===== src/rtl/alu_exec_ctrl.sv =====
// Three-state execute controller that feeds an external combinational ALU.
// Owns a small register file and a sticky zero flag, retiring one instruction every three cycles.
module alu_exec_ctrl #(
    parameter int DATA_W   = 8,
    parameter int NUM_REGS = 4,
    localparam int AW      = $clog2(NUM_REGS)
) (
    input  logic              clk,
    input  logic              rst,
    input  logic              in_valid,
    output logic              in_ready,
    input  logic [15:0]       in_instr,
    output logic [DATA_W-1:0] alu_a,
    output logic [DATA_W-1:0] alu_b,
    output logic [2:0]        alu_op,
    input  logic [DATA_W-1:0] alu_result,
    input  logic              alu_zero,
    output logic              done,
    output logic              illegal,
    output logic              z_flag,
    input  logic [AW-1:0]     dbg_addr,
    output logic [DATA_W-1:0] dbg_data
);

    typedef enum logic [1:0] {
        IDLE = 2'd0,
        EXEC = 2'd1,
        WB   = 2'd2
    } state_t;

    state_t state, state_next;

    logic [2:0]        f_op;
    logic [AW-1:0]     f_rd;
    logic [AW-1:0]     f_rs;
    logic              f_use_imm;
    logic [DATA_W-1:0] f_imm;

    assign f_op      = in_instr[15:13];
    assign f_rd      = in_instr[12:11];
    assign f_rs      = in_instr[10:9];
    assign f_use_imm = in_instr[8];
    assign f_imm     = in_instr[7:0];

    logic [DATA_W-1:0] regs [NUM_REGS];
    logic [2:0]        op_q;
    logic [AW-1:0]     rd_q;
    logic [DATA_W-1:0] res_q;
    logic              zero_q;
    logic              accept;
    logic              writes_reg;
    logic              updates_flag;

    // NOP, CMP and the two illegal codes all reuse a real ALU opcode; CMP is a SUB without writeback.
    function automatic logic [2:0] decode_alu_op(input logic [2:0] op);
        if (!op[2])
            return op;
        else if (op == 3'b101)
            return 3'b001;
        else
            return 3'b000;
    endfunction

    assign accept       = in_valid && in_ready;
    assign writes_reg   = !op_q[2];
    assign updates_flag = !op_q[2] || (op_q == 3'b101);

    // NOTE: every output of a combinational block gets a default first, otherwise a latch is inferred.
    always_comb begin
        state_next = state;
        in_ready   = 1'b0;
        done       = 1'b0;
        illegal    = 1'b0;
        case (state)
            IDLE: begin
                in_ready = 1'b1;
                if (in_valid)
                    state_next = EXEC;
            end
            EXEC: state_next = WB;
            WB: begin
                done       = 1'b1;
                illegal    = (op_q[2:1] == 2'b11);
                state_next = IDLE;
            end
            default: state_next = IDLE;
        endcase
    end

    // NOTE: state elements use non-blocking assignments so every flop samples pre-edge values.
    always_ff @(posedge clk) begin
        if (rst)
            state <= IDLE;
        else
            state <= state_next;
    end

    // NOTE: the register file sits in flops and is cleared on reset, so a debug read is never X.
    always_ff @(posedge clk) begin
        if (rst) begin
            for (int i = 0; i < NUM_REGS; i++)
                regs[i] <= '0;
            alu_a  <= '0;
            alu_b  <= '0;
            alu_op <= '0;
            op_q   <= '0;
            rd_q   <= '0;
            res_q  <= '0;
            zero_q <= 1'b0;
            z_flag <= 1'b0;
        end else begin
            if (accept) begin
                // Operands come from the pre-write register values, so rd==rs reads one value twice.
                alu_a  <= regs[f_rd];
                alu_b  <= f_use_imm ? f_imm : regs[f_rs];
                alu_op <= decode_alu_op(f_op);
                op_q   <= f_op;
                rd_q   <= f_rd;
            end
            if (state == EXEC) begin
                res_q  <= alu_result;
                zero_q <= alu_zero;
            end
            if (state == WB) begin
                if (writes_reg)
                    regs[rd_q] <= res_q;
                if (updates_flag)
                    z_flag <= zero_q;
            end
        end
    end

    assign dbg_data = regs[dbg_addr];

endmodule


===== config.mk =====
export PLATFORM = ihp-sg13g2
export DESIGN_NAME = alu_exec_ctrl
export DESIGN_NICKNAME = d
export VERILOG_FILES = /design/src/rtl/alu_exec_ctrl.sv
export SDC_FILE = /design/constraint.sdc
export NUM_CORES = 1
export LEC_CHECK = 0
export ABC_AREA = 1
export ABC_CLOCK_PERIOD_IN_PS = 870
export BUFFER_PORTS_ARGS = -buffer_cell sg13g2_buf_1
export CORE_MARGIN = 17
export CORE_UTILIZATION = 52
export CTS_CLUSTER_SIZE = 7
export DETAILED_ROUTE_END_ITERATION = 10
export PLACE_DENSITY = 0.88
export REMOVE_ABC_BUFFERS = 1
export SLEW_MARGIN = 20
export SYNTH_ARGS = -nofsm -noshare
export SYNTH_HDL_FRONTEND = slang
export SYNTH_SLANG_ARGS = --single-unit

===== constraint.sdc =====
create_clock -name clk -period 0.87 [get_ports clk]
set_input_delay 0.1305 -clock clk [delete_from_list [all_inputs] [get_ports clk]]
set_output_delay 0.1305 -clock clk [all_outputs]
set_load 0.01 [all_outputs]

# Word level (Yosys, flattened, before mapping)
# Memory sizes are Yosys's and may differ from the RTL's. A register that Yosys moved wholly into a read port is not among the register bits.
# Index checks and enable logic that the tools add are counted.
[word_totals]
reg_bits = 28
mem_bits_rw = 32
output_inout_bits = 31
memories = 1
[memory_table]
columns = ["name", "depth", "width", "rd", "rd_ports_with_merged_regs", "write_ports", "line_no", "rtl"]
rows = [
  ["regs", 4, 8, 3, 1, 4, "45", "logic [DATA_W-1:0] regs [NUM_REGS];"],
]
[classes]
n_eq_ne = 6
n_mux = 17
reduce_logical = 6
[ops]
columns = ["op", "count"]
rows = [
  ["two-way mux 8 bit", 2],
  ["two-way mux 1 bit", 11],
  ["OR reduction 8 bit", 1],
  ["== test 3 bit (second input constant)", 2],
  ["two-way mux 2 bit", 3],
  ["== test 2 bit (second input constant)", 2],
  ["one-hot mux 2 bit (2 select lines)", 1],
  ["== test 2 x 1 -> 1 bit (second input constant)", 1],
  ["zero test 2 bit", 1],
  ["inequality test 2 bit (second input constant)", 1],
  ["AND reduction 2 bit", 1],
  ["logical AND 1 bit", 1],
  ["zero test 1 bit", 1],
  ["logical OR 1 bit", 1],
]

# Depth between registers and ports, before layout
[logic_depth]
depth_word = 6
ltp_mapped = 7

# Worst setup path before layout
# OpenSTA, ideal clock, no wires.
[synth_path]
path_kind = "flip-flop to flip-flop"
start = "register state[1]"
end = "register alu_a[5], read port of regs"
setup_ns = 0.120
arrival_ns = 0.763
required_ns = 0.750
slack_ns = -0.013
stages_incl_launch_ff = 7
synth_period_minus_slack_ns = 0.883
cell_sequence = "dfrbpq_1 > nor2_1 > nand2_1 > buf_2 > buf_4 > nor3_1 > nor2_1"
[synth_between]
elab_chain_len = 3
[synth_lines]
columns = ["element", "line_no", "rtl"]
rows = [
  ["start, declared", "31", "state_t state, state_next;"],
  ["start signal, assigned", "95", "state <= state_next;"],
  ["zero test 2 bit", "74", "case (state)"],
  ["two-way mux 1 bit", "74", ""],
  ["net in_ready", "11", "output logic in_ready,"],
  ["logical AND 1 bit", "64", "assign accept = in_valid && in_ready;"],
  ["end, declared", "13", "output logic [DATA_W-1:0] alu_a,"],
]
# The timed path passes the listed nets, and every way through them passes these cells.
# A chain may end at the register's enable or synchronous reset.

# Worst setup path in the final report
[layout_path]
start = "register op_q[2]"
end = "output illegal"
[layout_between]
elab_chain_len = 2
[layout_lines]
columns = ["element", "line_no", "rtl"]
rows = [
  ["start, declared", "46", "logic [2:0] op_q;"],
  ["start signal, assigned", "117", "op_q <= f_op;"],
  ["== test 2 bit", "83", "illegal = (op_q[2:1] == 2'b11);"],
  ["two-way mux 1 bit", "74", ""],
  ["end, declared", "19", "output logic illegal,"],
]
# Every way passes these cells.

==> flow_summary.yaml <==
status:
  outcome: "finished, violations left"
  failed_checks: "max-fanout violations, negative setup slack"
die:
  start_util_pct: 54.3
  die_w_um: 148
  dieArea_um2: 21900
  die_h_um: 148
  core_um2: 12400
  num_rows: 29
  tap-cell-count: 0
  io_pins: 61
timing:
  min_period_over_period_pct: 121
  slew_headroom_pct: 89.3
  period_needed_ns: 1.05
  drv_fanout: 1
  setup_ws_ns: -0.184
  fin_hold_ws_ns: 0.000895
  clock_skew_ns: 0.00643
  rsz0062_at_grt: "true"
  hold_violations: 0
  final_max_slew_viol_count: 0
  fin_tns_setup_ns: -5.48
  worst_pin_slew_ns: 0.269
  fmax_mhz: 949
  finalSetupViolations: 63
cells_and_area:
  fin_util_pct: 76.4
  seqCellArea_um2: 3340
  nets: 747
  drive_gt1_share_pct: 23.2
  layout_commonest_cell: "buf_1"
  area_growth_pct: 40.7
  fillers: 476
  mostFrequentLayoutCells: "buf_1, nand2_1, nand3_1, tiehi"
  multi_input_area_um2: 3170
  final_cells: 728
  antenna_cells: 0
clocking:
  ctsLongestPathBuffers: 2
  numCtsBuffers: 17
  path_clk_slew_ns: 0.03
  insertion_delay_ns: 0.34
  cts_htree_levels: 4
  cts_tree: "built"
  cts.sinks: 67
  cts_root_buf: "buf_4"
pwr:
  swShare_pct: 19.4
  ir_worst_vdd_mv: 20.8
  comb_power_share_pct: 10.1
  clockPowerShare_pct: 31.8
  power_density_nw_per_um2: 794
  p_int_mw: 6.08
  p_switching_mw: 1.46
  p_seq_share_pct: 58.1
  power_mw: 7.54
  power_leakage_nw: 264
place:
  gp_congestion: 0.455
  portBuffers: 59
  dp.cells: 634
  dpl.hpwl_um: 11500
critical_path:
  required_ns: 0.74
  cp.arrival_ns: 0.92
  cp-end-kind: "output port"
  worstSetupStartpointType: "flip-flop"
  rr_worst_depth: 8
  rr_startpoint: "state[1]"
  rrSetupSlack_ns: -0.16
  cp_max_fo: 3
  r2r_end: "regs[2][1]"
  critPathKind: "flip-flop to output port"
grt:
  grt_pass1_vias: 4091
  grt_pass1_wl_um: 27400
  grt-ovfl-total: 0
  grt_start_max_net_pins: 17
  grt_usage_pct: 11.2
  antenna_found_initial: 0
routing:
  detail_route.wirelength_um: 19600
  drtIter0Drc: 474
  drtAntennaViolNets: 0
  viasPerCell: 6.24
  drc: 0
  route.detailed.wl_per_inst_um: 26.9
  vias: 4541
  dr.pass1.iters: 5
synthesis:
  yosysUniqueCellTypes: 22
  synth_cells: 483
  ys_ff_latch: 67
  synth_area_um2: 6750
  yosysSeqAreaShare_pct: 48.7
  yosys_warnings: 1
  synth.avg_cell_area_um2: 14.0
min_path:
  hold_path_depth: 3
  hp-start: "in_instr[7]"
  whs_endpoint: "alu_b[7]"
  hold_class: "primary input to flip-flop"
run:
  drv_cap: 0
[state kept, by name, indices dropped and copies added (netlist names)]
name / flops
alu_a: 8
alu_b: 8
alu_op: 2
op_q: 3
rd_q: 2
regs: 32
res_q: 8
state: 2
z_flag: 1
zero_q: 1
[power groups by stage]
stage	sequential, mW	combinational (mW)	clock, mW
floorplan	4.41	0.258	0
global placement	4.40	0.543	0
detailed placement	4.41	0.564	0
CTS	4.37	0.636	2.36
global route	4.39	0.827	2.53
finish	4.38	0.765	2.40
[critical path, cell delays in order (launching register included)]
cell and delay [ns]:
dfrbpq_1 0.20, buf_1 0.12, nand2_2 0.11, nor2_2 0.07, buf_2 0.09
[Yosys cell counts]
cell type / number / share of area (%)
nor2_1: 10 / 1.1
buf_2: 9 / 1.2
inv_4: 3 / 0.48
buf_4: 3 / 0.65
dfrbpq_1: 67 / 49
inv_1: 31 / 2.5
nand2b_1: 14 / 1.9
nand3_1: 67 / 9.0
buf_16: 1 / 0.67
a21oi_1: 64 / 8.6
nand4_1: 3 / 0.48
inv_2: 3 / 0.32
nand2_1: 127 / 14
nor2b_1: 10 / 1.3
nand2_2: 3 / 0.48
buf_1: 16 / 1.7
a22oi_1: 8 / 1.3
nor3_1: 3 / 0.40
tiehi: 1 / 0.11
tielo: 1 / 0.11
nor2_2: 3 / 0.48
o21ai_1: 36 / 4.8
[kinds of logic after synthesis]
logic type             Yosys count  synth area share (%)
AND/OR/NAND/NOR                240                  28.8
AO/OA/AOI/OAI                  108                  14.7
flip-flops                      67                  48.7
buffers and inverters           66                  7.56
other                            2                 0.215
[final cells by class]
cell class / instances / area share [%]
flip-flops and latches: 67 / 35.2
multi-input cells: 348 / 33.4
repair buffers: 178 / 18.8
tie cells: 68 / 5.20
clock buffers: 17 / 4.13
inverters: 37 / 2.52
clock inverters: 13 / 0.746
[per-stage QoR]
| stage | cell area [µm²] | worst slack, ns |
|---|---|---|
| after floorplan | 6940 | -0.460 |
| after global placement | 7990 | -0.0156 |
| after detailed placement | 7990 | -0.0761 |
| after CTS | 9070 | -0.160 |
| after global routing | 9490 | -0.259 |
| final | 9490 | -0.184 |
[per-layer routing]
layer	global-route usage [%]	vias to the layer above	wire, µm
Metal1	-	2065	-
Metal4	1.22	10	2740
Metal5	0	-	56
Metal3	15.2	407	7410
Metal2	30.1	2059	9360
[worst max path at each step]
stage	from	to	slack, ns	cells past startpoint
2_1_floorplan	state[1]	alu_op[1]	-0.46	5
3_3_place_gp	state[0]	res_q[1]	-0.02	6
3_5_place_dp	state[1]	regs[2][4]	-0.08	7
5_1_grt	op_q[2]	illegal	-0.26	4
4_1_cts	state[1]	illegal	-0.16	6
6_report	op_q[2]	illegal	-0.18	4
[what timing repair did]
action / 4_1_cts / 5_1_grt
gates resized for setup: 67 / 54
pin swaps: 11 / 21
hold buffers: 10 / 3
endpoints found under the setup margin: 68 / 76
endpoints found under the hold margin: 11 / 3
setup buffers: 37 / 15
Note: power is estimated with default switching activity, not from simulation.
